$ cat config.mk
export PLATFORM = ihp-sg13g2
export DESIGN_NAME = fp_mul_pack
export DESIGN_NICKNAME = d
export VERILOG_FILES = /design/src/rtl/fp_mul_pack.sv
export SDC_FILE = /design/constraint.sdc
export NUM_CORES = 1
export LEC_CHECK = 0
export BUFFER_PORTS_ARGS = -buffer_cell sg13g2_buf_4
export CAP_MARGIN = 5
export CORE_UTILIZATION = 38
export DETAILED_ROUTE_END_ITERATION = 6
export GPL_ROUTABILITY_DRIVEN = 1
export PLACE_DENSITY_LB_ADDON = 0.3
export SLEW_MARGIN = 10
export SYNTH_ARGS = -nofsm -noshare
export SYNTH_HDL_FRONTEND = slang
export SYNTH_SLANG_ARGS = --single-unit
$ cat constraint.sdc
create_clock -name CLK -period 2.7 [get_ports CLK]
set_input_delay 0.27 -clock CLK [delete_from_list [all_inputs] [get_ports CLK]]
set_output_delay 0.27 -clock CLK [all_outputs]
set_load 0.01 [all_outputs]
$ cat src/rtl/fp_mul_pack.sv
// Normalize/round/pack stage behind the sequential 24x24 mantissa multiplier (RNE, flush-to-zero).
// Define FP_MUL_FLAGS_EN to add the FLAGS = {NV, OF, UF, NX} output.
module fp_mul_pack #(
    parameter int BIAS = 127,
    parameter int EW   = 10
) (
    input  logic        CLK,
    input  logic        RST,
    input  logic        START,
    input  logic [31:0] A,
    input  logic [31:0] B,
    input  logic        MDONE,
    input  logic [25:0] PROD,
    input  logic        STICKY_IN,
    input  logic        ACK,
    output logic        BUSY,
    output logic        VALID,
`ifdef FP_MUL_FLAGS_EN
    output logic [3:0]  FLAGS,
`endif
    output logic [31:0] RES
);

    typedef enum logic [2:0] {S_IDLE, S_WAIT, S_NORM, S_ROUND, S_DONE} state_t;
    typedef enum logic [1:0] {C_NUM, C_NAN, C_INF, C_ZERO} cls_t;

    localparam logic signed [EW-1:0] BIAS_E  = EW'(BIAS);
    localparam logic signed [EW-1:0] EXP_MAX = EW'(255);
    localparam logic signed [EW-1:0] EXP_MIN = '0;

    state_t               state_q, state_d;
    cls_t                 cls_q, cls_d, cls_in;
    logic                 sign_q, sign_d;
    logic [7:0]           ea_q, ea_d, eb_q, eb_d;
    logic [25:0]          prod_q, prod_d;
    logic                 stky_q, stky_d;
    logic [22:0]          man_q, man_d;
    logic                 g_q, g_d, st_q, st_d;
    logic signed [EW-1:0] exp_q, exp_d;
    logic [31:0]          res_q, res_d;
`ifdef FP_MUL_FLAGS_EN
    logic [3:0]           flags_q, flags_d, pflags;
`endif

    logic a_z, b_z, a_inf, b_inf, a_nan, b_nan;
    assign a_z   = (A[30:23] == 8'h00);
    assign b_z   = (B[30:23] == 8'h00);
    assign a_inf = (A[30:23] == 8'hFF) && (A[22:0] == 23'h0);
    assign b_inf = (B[30:23] == 8'hFF) && (B[22:0] == 23'h0);
    assign a_nan = (A[30:23] == 8'hFF) && (A[22:0] != 23'h0);
    assign b_nan = (B[30:23] == 8'hFF) && (B[22:0] != 23'h0);

    // Subnormal operands are treated as zero, so subnormal x inf is also invalid.
    always_comb begin
        if (a_nan || b_nan || (a_z && b_inf) || (a_inf && b_z)) cls_in = C_NAN;
        else if (a_inf || b_inf)                                 cls_in = C_INF;
        else if (a_z || b_z)                                     cls_in = C_ZERO;
        else                                                     cls_in = C_NUM;
    end

    logic signed [EW-1:0] exp_n, exp_r;
    logic                 rnd_up, m_cy;
    logic [22:0]          man_r;
    logic [31:0]          pack;

    assign exp_n  = EW'(ea_q) + EW'(eb_q) - BIAS_E + EW'(prod_q[25]);
    assign rnd_up = g_q & (st_q | man_q[0]);
    // Mantissa wrap to zero on carry-out is exactly 1.0 at the next exponent.
    assign {m_cy, man_r} = {1'b0, man_q} + 24'(rnd_up);
    assign exp_r  = exp_q + EW'(m_cy);

    always_comb begin
        pack = {sign_q, exp_r[7:0], man_r};
        case (cls_q)
            C_NAN:   pack = 32'h7FC0_0000;
            C_INF:   pack = {sign_q, 8'hFF, 23'h0};
            C_ZERO:  pack = {sign_q, 31'h0};
            default: begin
                if (exp_r >= EXP_MAX)      pack = {sign_q, 8'hFF, 23'h0};
                else if (exp_r <= EXP_MIN) pack = {sign_q, 31'h0};
            end
        endcase
    end

`ifdef FP_MUL_FLAGS_EN
    always_comb begin
        pflags = {3'b000, g_q | st_q};
        case (cls_q)
            C_NAN:   pflags = 4'b1000;
            C_INF:   pflags = 4'b0000;
            C_ZERO:  pflags = 4'b0000;
            default: begin
                if (exp_r >= EXP_MAX)      pflags = 4'b0101;
                else if (exp_r <= EXP_MIN) pflags = 4'b0011;
            end
        endcase
    end
`endif

    always_comb begin
        state_d = state_q;
        cls_d   = cls_q;
        sign_d  = sign_q;
        ea_d    = ea_q;
        eb_d    = eb_q;
        prod_d  = prod_q;
        stky_d  = stky_q;
        man_d   = man_q;
        g_d     = g_q;
        st_d    = st_q;
        exp_d   = exp_q;
        res_d   = res_q;
`ifdef FP_MUL_FLAGS_EN
        flags_d = flags_q;
`endif
        case (state_q)
            S_IDLE: if (START) begin
                state_d = S_WAIT;
                sign_d  = A[31] ^ B[31];
                ea_d    = A[30:23];
                eb_d    = B[30:23];
                cls_d   = cls_in;
            end
            S_WAIT: if (MDONE) begin
                state_d = S_NORM;
                prod_d  = PROD;
                stky_d  = STICKY_IN;
            end
            S_NORM: begin
                state_d = S_ROUND;
                exp_d   = exp_n;
                if (prod_q[25]) begin
                    man_d = prod_q[24:2];
                    g_d   = prod_q[1];
                    st_d  = prod_q[0] | stky_q;
                end else begin
                    man_d = prod_q[23:1];
                    g_d   = prod_q[0];
                    st_d  = stky_q;
                end
            end
            S_ROUND: begin
                state_d = S_DONE;
                res_d   = pack;
`ifdef FP_MUL_FLAGS_EN
                flags_d = pflags;
`endif
            end
            S_DONE: if (ACK) begin
                state_d = S_IDLE;
                res_d   = '0;
`ifdef FP_MUL_FLAGS_EN
                flags_d = '0;
`endif
            end
            default: state_d = S_IDLE;
        endcase
    end

    always_ff @(posedge CLK or negedge RST) begin
        if (!RST) begin
            state_q <= S_IDLE;
            cls_q   <= C_NUM;
            sign_q  <= 1'b0;
            ea_q    <= '0;
            eb_q    <= '0;
            prod_q  <= '0;
            stky_q  <= 1'b0;
            man_q   <= '0;
            g_q     <= 1'b0;
            st_q    <= 1'b0;
            exp_q   <= '0;
            res_q   <= '0;
`ifdef FP_MUL_FLAGS_EN
            flags_q <= '0;
`endif
        end else begin
            state_q <= state_d;
            cls_q   <= cls_d;
            sign_q  <= sign_d;
            ea_q    <= ea_d;
            eb_q    <= eb_d;
            prod_q  <= prod_d;
            stky_q  <= stky_d;
            man_q   <= man_d;
            g_q     <= g_d;
            st_q    <= st_d;
            exp_q   <= exp_d;
            res_q   <= res_d;
`ifdef FP_MUL_FLAGS_EN
            flags_q <= flags_d;
`endif
        end
    end

    assign BUSY  = (state_q != S_IDLE);
    assign VALID = (state_q == S_DONE);
    assign RES   = res_q;
`ifdef FP_MUL_FLAGS_EN
    assign FLAGS = flags_q;
`endif

endmodule

==> results by group, run 1 <==
Status
  – Status: finished, violations left
  – Violations in the final reports: fanout limit

Finish
  – Count of inserted antenna diode cells: 0
  – Final nets: 920
  – Area growth from synthesis to layout: 30.7%
  – Commonest cells after routing, fill and taps aside: buf_4, dfrbpq_1, nand2_1
  – Utilization of the core after routing: 51.1%
  – Multi-input gate area in the final layout: 4900 um2
  – Filler Cell Count: 1,569
  – Register Area: approximately 5700 um2
  – Most common library cell in the layout ignoring fill and taps: buf_4
  – Share of post-route cells with drive strength above 1: a little over a fifth

Floorplan
  – Number of core rows: 44
  – Number of primary I/O pins: 130
  – Initial core utilization: around two fifths
  – Well-tap cell count: 0
  – Standard cell core area: around 28,000 um2
  – Die Span Y: approximately 210 um
  – Width of the die: 206 um
  – Die Footprint: 42,300 um2

Detailed routing
  – Via count of the routed design: around 5,000
  – Routed length per instance: 27.4 um
  – Number of DRC violations after detailed-routing iteration 0: 279
  – DRC violations left: 0
  – Wire length after detailed routing: around 23 mm
  – Count of TritonRoute iterations in the first routing pass: 4
  – Routed vias/inst: slightly above 6
  – Antenna Nets Post-Route: 0

Clocking
  – Post-CTS Repair Setup Buffers: 0
  – CTS tree: built
  – CTS buffer count: between 40 and 50
  – Clk Latency, worst-skew pair: 0.37 ns
  – Post-CTS sizing: 0
  – Clock sink count: about 120
  – Clock edge transition at the registers on the reported setup and hold paths: about 0.03 ns
  – Number of hold buffers added after CTS: 0
  – Clock root cell: buf_8
  – Clock Path Buffers: 3
  – Max H-tree Level: 5

Placed design
  – I/O Buffers: approximately 130
  – Detailed Place HPWL: 18.3 mm
  – Final weighted congestion in routability-driven placement: 0.496
  – Pre-CTS WS: just under 0.7 ns

Timing
  – Post-route clock period utilization: 75.1%
  – Number of max-slew violations in the final report: 0
  – Total negative slack for setup checks: 0 ns
  – Least-Margin Pin Slew: 0.475 ns
  – Hold WS: 0.0699 ns
  – Final hold violation count: 0
  – Pins over their fanout limit: 1
  – Minimum clock period after layout: 2.03 ns
  – Relative slew slack: between 80% and 90%
  – Final WS setup: 0.672 ns
  – Final worst clock skew: 0.00549 ns
  – Maximum clock frequency: ~0.5 GHz
  – # setup viols final: 0
  – Unrepaired setup endpoints after global routing: no

Global route
  – Vias in the first global route: around 5,400
  – GR Overflow Total: 0
  – Wire length of the first global-routing pass: 36.1 mm
  – Initial antenna violation count: 0
  – Global Route Usage Sum: under 10%
  – Maximum number of pins on one net before global-route repair: 17

Setup path
  – Critical path class: reg2reg
  – Arrival time of the worst setup path: 2.26 ns
  – Worst R2R Path Depth: 9
  – Required time of the worst setup path: 2.94 ns
  – Crit Path Max Fanout: 8
  – Critical path launch point type: register
  – Setup crit end kind: register
  – Terminus of the critical flop-to-flop path: RES[10]
  – FF-to-FF setup slack: slightly below 0.7 ns
  – FF-to-FF Start: g_q

Min path
  – Hold WC Path Type: in2reg
  – Endpoint, Worst Hold: prod_q[25]
  – Count of cells along the worst hold path: 3
  – Min-Delay Startpoint: PROD[25]

Synthesis
  – Net Count, Synth: 732
  – Mean instance size in the synthesized netlist: 17.4 um2
  – Share of synthesized area occupied by flip-flops and latches: 51.3%
  – Total of flip-flops plus latches after synthesis: about 120
  – Synthesis Warnings: 1
  – Number of standard cells after synthesis: 636
  – Total standard cell area after synthesis: 11,100 um2
  – Count of different cell masters after synthesis: 32

Pwr
  – Leak: ~0.99 uW
  – Power density relative to cell area: a little under 600 nW/um2
  – IR drop worst, VDD: 13.9 mV
  – Total chip power: roughly 8600 uW

Job
  – MaxCap Viol Count: 0
worst max-delay path by stage:
stage | from | endpoint | slack, ns | depth (start not counted)
2_1_floorplan | g_q | RES[11] | 0.90 | 13
4_1_cts | g_q | RES[3] | 0.68 | 9
3_5_place_dp | g_q | RES[10] | 0.69 | 9
6_report | g_q | RES[10] | 0.67 | 9
3_3_place_gp | g_q | RES[5] | 0.77 | 9
5_1_grt | g_q | RES[11] | 0.50 | 8
per-layer routing:
| metal | GRT usage [%] | vias up | routed length, um |
|---|---|---|---|
| Metal5 | 0 | - | 0 |
| Metal2 | 18.4 | 2286 | 12600 |
| Metal4 | 0 | 0 | 161 |
| Metal3 | 11.8 | 48 | 10100 |
| Metal1 | - | 2698 | - |
critical path, stage by stage, from the launching register on:
cell      delay (ns)
dfrbpq_1        0.23
and4_1          0.22
and4_1          0.23
nand4_1         0.25
or2_2           0.21
nand4_1         0.07
and3_1          0.19
nand2b_1        0.19
buf_1           0.19
o21ai_1         0.12
kinds of logic (layout without fill, tap and decap cells):
logic type,Yosys count,in the layout,synth area share [%]
flip-flops,116,116,51.3
AND/OR/NAND/NOR,240,240,19.1
multiplexers,49,49,8.06
XOR/XNOR,49,49,6.42
buffers and inverters,58,256,4.42
AO/OA/AOI/OAI,124,124,10.7
sequential cells by signal, indices dropped and copies added, names as in the netlist, 2 cells and up:
signal and cells:
state_q 3, prod_q 26, man_q 23, eb_q 8
RES 32, exp_q 10, ea_q 8, cls_q 2
cell type report:
cell class,count,area share [%]
Sequential cell,116,39.3
Multi-Input combinational cell,462,33.9
Timing Repair Buffer,179,15.4
Clock buffer,49,10.4
Inverter,16,0.602
Clock inverter,12,0.451
per-stage QoR:
stage	cell area, um2	std cells
3_5_place_dp	12900	773
5_1_grt	14500	834
3_3_place_gp	12900	773
4_1_cts	14500	834
6_report	14500	834
2_1_floorplan	11100	636
Yosys cell counts:
cell type  number  area [um2]
dfrbpq_1      116        5680
nand2_1        98         711
o21ai_1        70         635
mux2_1         47         853
a21oi_1        35         318
buf_1          35         254
xnor2_1        32         464
and2_1         31         281
nand4_1        20         218
nor4_1         19         207
nor2_1         17         123
xor2_1         17         247
inv_1          16        87.1
nor3_1         15         136
nand3_1        12         109
a22oi_1        11         119
nand2b_1       11        99.8
and4_1          6        87.1
a221oi_1        5        72.6
and3_1          5        63.5
buf_8           3        70.8
a21o_1          2        25.4
buf_2           2        18.1
mux2_2          2        39.9
nand3b_1        2        25.4
a21oi_2         1        14.5
buf_16          1        45.4
buf_4           1        14.5
nor2b_1         1        9.07
nor3_2          1        16.3
or2_2           1        10.9
or4_1           1        14.5
report_power, final:
| part | internal (uW) | total [uW] | switching, uW |
|---|---|---|---|
| sequential | 3440 | 3940 | 492 |
| clock | 1770 | 2450 | 686 |
| combinational | 1150 | 2230 | 1080 |
(Power assumes the default switching activity.)
==> inputs of run 2 (changes only) <==
==> constraint.sdc (replaced) <==
create_clock -name CLK -period 1.9 [get_ports CLK]
set_input_delay 0.19 -clock CLK [delete_from_list [all_inputs] [get_ports CLK]]
set_output_delay 0.19 -clock CLK [all_outputs]
set_load 0.01 [all_outputs]
==> run 2 against run 1 <==
Effect of this change: the flow still finishes with violations (fanout limit); maximum frequency up 15%; die area unchanged; via count grew 3.0%; critical endpoint is now RES[2].
==> results by group, run 2 (synthesis results as in run 1) <==
Timing
  – Maximum clock frequency: 0.565 GHz (was 0.493 GHz)
  – Hold WS: 0.0258 ns (was 0.0699 ns)
  – Number of max-slew violations in the final report: 0 (unchanged)
  – Pins over their fanout limit: 1 (unchanged)
  – Unrepaired setup endpoints after global routing: no (unchanged)
  – Final worst clock skew: 0.0211 ns (was 0.00549 ns)
  – Final hold violation count: 0 (unchanged)
  – Relative slew slack: 85.4% (was 81.0%)
  – Least-Margin Pin Slew: 0.367 ns (was 0.475 ns)
  – Total negative slack for setup checks: 0 ns (unchanged)
  – Post-route clock period utilization: 93.1% (was 75.1%)
  – # setup viols final: 0 (unchanged)
  – Minimum clock period after layout: 1.77 ns (was 2.03 ns)

Floorplan
  – Number of primary I/O pins: 130 (unchanged)
  – Well-tap cell count: 0 (unchanged)
  – Die Span Y: 206 um (unchanged)
  – Standard cell core area: 28,300 um2 (unchanged)
  – Initial core utilization: 39.1% (unchanged)
  – Die Footprint: 42,300 um2 (unchanged)
  – Number of core rows: 44 (unchanged)
  – Width of the die: 206 um (unchanged)

Finish
  – Largest register FFs: 32 (unchanged)
  – Area growth from synthesis to layout: 35.4% (was 30.7%)
  – Share of post-route cells with drive strength above 1: 22.3% (was 21.9%)
  – Most common library cell in the layout ignoring fill and taps: buf_4 (unchanged)
  – Commonest cells after routing, fill and taps aside: buf_4, dfrbpq_1, nand2_1 (unchanged)
  – Utilization of the core after routing: 52.9% (was 51.1%)
  – Final nets: 957 (was 920)
  – Count of inserted antenna diode cells: 0 (unchanged)

Setup path
  – Critical path launch point type: register (unchanged)
  – Most numerous cell on the critical path: and4_1
  – Worst-path cell with the longest stage delay: and4_1 (was nand4_1)
  – Crit path cell chain: and4_1, and4_1, nand4_1, buf_4, nor3_2, a21oi_2, nand2b_2, buf_2, o21ai_1 (was and4_1, and4_1, nand4_1, or2_2, nand4_1, and3_1, nand2b_1, buf_1, o21ai_1)
  – FF-to-FF Start: g_q (unchanged)
  – Worst R2R Path Depth: 9 (unchanged)
  – Terminus of the critical flop-to-flop path: RES[2] (was RES[10])
  – Crit Path Max Fanout: 7 (was 8)
  – Cell type group with the largest total delay on the critical path: simple AND/OR/NAND/NOR gates (unchanged)
  – Required time of the worst setup path: 2.13 ns (was 2.94 ns)
  – WP buf/inv: 2 (was 1)
  – Critical path class: reg2reg (unchanged)
  – FF-to-FF setup slack: 0.13 ns (was 0.67 ns)
  – Crit path launch: g_q (unchanged)
  – Arrival time of the worst setup path: 2.00 ns (was 2.26 ns)
  – Delay of the slowest critical-path stage: 0.23 ns (was 0.25 ns)
  – Setup crit end kind: register (unchanged)

Job
  – MaxCap Viol Count: 0 (unchanged)

Detailed routing
  – Routed vias/inst: 5.95 (was 6.03)
  – Antenna Nets Post-Route: 0 (unchanged)
  – Routed length per instance: 26.6 um (was 27.4 um)
  – Metal4 routed WL: 378 um (was 161 um)
  – Count of TritonRoute iterations in the first routing pass: 5 (was 4)
  – Wire length after detailed routing: 23.2 mm (was 22.9 mm)
  – Max Used Layer: Metal4 (unchanged)
  – Metal2 routed wirelength after detailed routing: 12.6 mm (about the same)
  – DRC violations left: 0 (unchanged)
  – DR WL Metal3: 10.2 mm (was 10.1 mm)
  – Via count of the routed design: 5,181 (was 5,032)
  – Number of DRC violations after detailed-routing iteration 0: 242 (was 279)

Clocking
  – Clk Latency, worst-skew pair: 0.38 ns (was 0.37 ns)
  – Clock Path Buffers: 3 (unchanged)
  – CTS buffer count: 49 (unchanged)
  – Clock edge transition at the registers on the reported setup and hold paths: 0.02 ns (was 0.03 ns)
  – Clock root cell: buf_8 (unchanged)
  – Clock sink count: 116 (unchanged)
  – Max H-tree Level: 5 (unchanged)
  – CTS tree: built (unchanged)

Global route
  – Wire length of the first global-routing pass: 36.2 mm (was 36.1 mm)
  – Global Route Usage Sum: 7.43% (was 7.38%)
  – Maximum number of pins on one net before global-route repair: 17 (unchanged)
  – Vias in the first global route: 5,498 (was 5,437)
  – GR Overflow Total: 0 (unchanged)
  – Initial antenna violation count: 0 (unchanged)

Placed design
  – I/O Buffers: 129 (unchanged)
  – Detailed Place HPWL: 18.5 mm (was 18.3 mm)
  – Final weighted congestion in routability-driven placement: 0.489 (was 0.496)

Min path
  – Endpoint, Worst Hold: prod_q[22] (was prod_q[25])
  – Count of cells along the worst hold path: 2 (was 3)
  – Hold WC Path Type: in2reg (unchanged)
  – Min-Delay Startpoint: PROD[22] (was PROD[25])

Status
  – Violations in the final reports: fanout limit (unchanged)
  – Status: finished, violations left (unchanged)

Pwr
  – IR drop worst, VDD: 14.2 mV (was 13.9 mV)
  – Leak: 0.953 uW (was 0.985 uW)
  – Power density relative to cell area: 822 nW/um2 (was 595 nW/um2)
run 2: per-layer routing:
layer | up-vias | GRT usage (%)
Metal2 | 2329 | 18.4
Metal5 | - | 0
Metal4 | 0 | 0
Metal3 | 74 | 12.0
Metal1 | 2778 | -
run 2: final cells by class:
type	instances	area (um2)
fillers	1569	13300
flip-flops and latches	116	5680
multi-input cells	462	4920
repair buffers	216	2740
clock buffers	49	1500
inverters	16	87.1
clock inverters	12	65.3
run 2: how the worst max path moves through the flow:
| stage | endpoint | depth (start not counted) |
|---|---|---|
| 2_1_floorplan | RES[11] | 13 |
| 3_3_place_gp | RES[4] | 9 |
| 3_5_place_dp | RES[9] | 9 |
| 4_1_cts | RES[2] | 9 |
| 5_1_grt | RES[2] | 9 |
| 6_report | RES[2] | 9 |
run 2: metrics by stage:
| step | instances | setup slack, ns | cell area, um2 | power [uW] |
|---|---|---|---|---|
| 2_1_floorplan | 636 | 0.0961 | 11100 | 7630 |
| 3_5_place_dp | 786 | -0.0137 | 13000 | 8860 |
| 6_report | 871 | 0.131 | 15000 | 12300 |
| 5_1_grt | 871 | 0.000547 | 15000 | 13000 |
| 3_3_place_gp | 785 | 0.0632 | 13000 | 8740 |
| 4_1_cts | 867 | 0.00198 | 14900 | 12400 |
run 2: power breakdown:
| part | internal (uW) | switching, uW | total (uW) |
|---|---|---|---|
| clock network | 2510 | 964 | 3470 |
| logic | 1690 | 1560 | 3250 |
| registers | 4890 | 704 | 5600 |
run 2: repair_timing:
action / 4_1_cts / 5_1_grt
pin swaps: 1 / 0
gates resized for setup: 0 / 2
endpoints found under the setup margin: 2 / 26
setup buffers: 0 / 1
hold endpoints to repair: 20 / 3
hold buffers: 20 / 3
==> inputs of run 3 (changes only) <==
==> constraint.sdc (replaced) <==
create_clock -name CLK -period 2 [get_ports CLK]
set_input_delay 0.2 -clock CLK [delete_from_list [all_inputs] [get_ports CLK]]
set_output_delay 0.2 -clock CLK [all_outputs]
set_load 0.01 [all_outputs]
==> run 3 against run 2 <==
Effect of this change: the flow still finishes with violations (fanout limit); maximum frequency fell by 5.0%; register-to-register slack barely moved; clock-buffer cell count did not move; via count fell by 0.97%; routed wire length fell by 0.53%; worst setup slack improved by 0.0060 ns; global-route usage barely moved; critical path type unchanged; critical endpoint is now RES[12].
==> results by group, run 3 (synthesis results as in run 1) <==
Timing
  – Unrepaired setup endpoints after global routing: no (unchanged)
  – Maximum clock frequency: 0.537 GHz (was 0.565 GHz)
  – Final WS setup: 0.137 ns (was 0.131 ns)
  – Pins over their fanout limit: 1 (unchanged)
  – Final worst clock skew: 0.00578 ns (was 0.0211 ns)
  – Minimum clock period after layout: 1.86 ns (was 1.77 ns)
  – # setup viols final: 0 (unchanged)
  – Relative slew slack: 81.5% (was 85.4%)
  – Total negative slack for setup checks: 0 ns (unchanged)
  – Least-Margin Pin Slew: 0.463 ns (was 0.367 ns)
  – Final hold violation count: 0 (unchanged)
  – Post-route clock period utilization: 93.2% (was 93.1%)
  – Number of max-slew violations in the final report: 0 (unchanged)

Global route
  – Vias in the first global route: 5,403 (was 5,498)
  – GR Overflow Total: 0 (unchanged)
  – Wire length of the first global-routing pass: 36.1 mm (was 36.2 mm)
  – Initial antenna violation count: 0 (unchanged)
  – Maximum number of pins on one net before global-route repair: 17 (unchanged)
  – Global Route Usage Sum: 7.42% (was 7.43%)

Detailed routing
  – Routed length per instance: 27.0 um (was 26.6 um)
  – Count of TritonRoute iterations in the first routing pass: 4 (was 5)
  – Routed vias/inst: 6.01 (was 5.95)
  – Via count of the routed design: 5,131 (was 5,181)
  – Wire length after detailed routing: 23.1 mm (was 23.2 mm)
  – Antenna Nets Post-Route: 0 (unchanged)
  – DRC violations left: 0 (unchanged)
  – Number of DRC violations after detailed-routing iteration 0: 231 (was 242)

Setup path
  – Terminus of the critical flop-to-flop path: RES[12] (was RES[2])
  – Setup crit end kind: register (unchanged)
  – Arrival time of the worst setup path: 2.10 ns (was 2.00 ns)
  – Critical path class: reg2reg (unchanged)
  – FF-to-FF Start: g_q (unchanged)
  – FF-to-FF setup slack: 0.14 ns (was 0.13 ns)
  – Crit Path Max Fanout: 6 (was 7)
  – Critical path launch point type: register (unchanged)
  – Required time of the worst setup path: 2.23 ns (was 2.13 ns)
  – Worst R2R Path Depth: 10 (was 9)

Pwr
  – Leak: 0.971 uW (was 0.953 uW)
  – Total chip power: 11,700 uW (was 12,300 uW)
  – IR drop worst, VDD: 13.5 mV (was 14.2 mV)
  – Power density relative to cell area: 795 nW/um2 (was 822 nW/um2)

Job
  – MaxCap Viol Count: 0 (unchanged)

Placed design
  – Detailed Place HPWL: 18.6 mm (was 18.5 mm)
  – Final weighted congestion in routability-driven placement: 0.490 (was 0.489)
  – Pre-CTS WS: 0.0862 ns (was -0.0137 ns)
  – Instance area at placement: 13,000 um2 (about the same)
  – I/O Buffers: 129 (unchanged)

Floorplan
  – Number of primary I/O pins: 130 (unchanged)
  – Die Footprint: 42,300 um2 (unchanged)
  – Standard cell core area: 28,300 um2 (unchanged)
  – Width of the die: 206 um (unchanged)
  – Initial core utilization: 39.1% (unchanged)
  – Die Span Y: 206 um (unchanged)
  – Well-tap cell count: 0 (unchanged)
  – Number of core rows: 44 (unchanged)

Finish
  – Most common library cell in the layout ignoring fill and taps: buf_4 (unchanged)
  – Final cell area excluding filler cells: 14,700 um2 (was 15,000 um2)
  – Filler Cell Count: 1,569 (unchanged)
  – Final nets: 940 (was 957)
  – Count of inserted antenna diode cells: 0 (unchanged)
  – Largest register FFs: 32 (unchanged)
  – Area growth from synthesis to layout: 33.0% (was 35.4%)
  – Commonest cells after routing, fill and taps aside: buf_4, dfrbpq_1, nand2_1 (unchanged)
  – Share of post-route cells with drive strength above 1: 22.4% (was 22.3%)

Clocking
  – Clock edge transition at the registers on the reported setup and hold paths: 0.02 ns (about the same)
  – CTS tree: built (unchanged)
  – CTS buffer count: 49 (unchanged)
  – Clock root cell: buf_8 (unchanged)
  – Clock sink count: 116 (unchanged)
  – Clock Path Buffers: 3 (unchanged)
  – Max H-tree Level: 5 (unchanged)
  – Clk Latency, worst-skew pair: 0.37 ns (was 0.38 ns)

Status
  – Status: finished, violations left (unchanged)
  – Violations in the final reports: fanout limit (unchanged)

Min path
  – Min-Delay Startpoint: PROD[13] (was PROD[22])
  – Hold WC Path Type: in2reg (unchanged)
  – Count of cells along the worst hold path: 2 (unchanged)
  – Endpoint, Worst Hold: prod_q[13] (was prod_q[22])
## run 3: worst max path at each step
| stage | start | endpoint | slack [ns] | cells past startpoint |
|---|---|---|---|---|
| after global placement | g_q | RES[8] | 0.16 | 8 |
| final | g_q | RES[12] | 0.14 | 10 |
| after floorplan | g_q | RES[11] | 0.20 | 13 |
| after global routing | g_q | RES[12] | 0.01 | 10 |
| after detailed placement | g_q | RES[11] | 0.09 | 8 |
| after CTS | g_q | RES[11] | 0.08 | 8 |
## run 3: through the flow
step / hold slack [ns] / cells / util, %
after floorplan: 0.263 / 636 / -
after CTS: 0.00784 / 845 / 51.5
after global placement: 0.279 / 782 / 45.9
after global routing: 0.00114 / 854 / 51.9
final: 0.0254 / 854 / 51.9
after detailed placement: 0.278 / 782 / 45.9
## run 3: timing repair
| item | 4_1_cts | 5_1_grt |
|---|---|---|
| setup endpoints to repair | 0 | 19 |
| hold buffers | 2 | 6 |
| setup buffers | 0 | 3 |
| hold endpoints to repair | 2 | 6 |
| gates resized for setup | 0 | 1 |
## run 3: worst max-delay path: stages, from the launching register on
cell	delay [ns]
dfrbpq_1	0.22
and4_1	0.23
and4_1	0.24
nand4_1	0.13
buf_2	0.12
or2_2	0.14
nand4_1	0.06
and3_1	0.18
nand2b_1	0.14
buf_1	0.15
o21ai_1	0.11
## run 3: where the power goes
| part | total (uW) | switching, uW | internal (uW) |
|---|---|---|---|
| Clock | 3310 | 930 | 2380 |
| Sequential | 5310 | 659 | 4650 |
| Combinational | 3080 | 1490 | 1590 |
## run 3: layout make-up
class	count	area [um2]	area share (%)
Clock buffer	49	1500	10.2
Clock inverter	12	65.3	0.444
Inverter	16	87.1	0.592
Multi-Input combinational cell	462	4900	33.3
Sequential cell	116	5680	38.6
Timing Repair Buffer	199	2480	16.9
## run 3: layer usage
| layer | up-vias | track usage [%] | wire length [um] |
|---|---|---|---|
| Metal3 | 70 | 11.8 | 9980 |
| Metal5 | - | 0 | 0 |
| Metal1 | 2743 | - | - |
| Metal2 | 2318 | 18.6 | 12800 |
| Metal4 | 0 | 0.0315 | 247 |
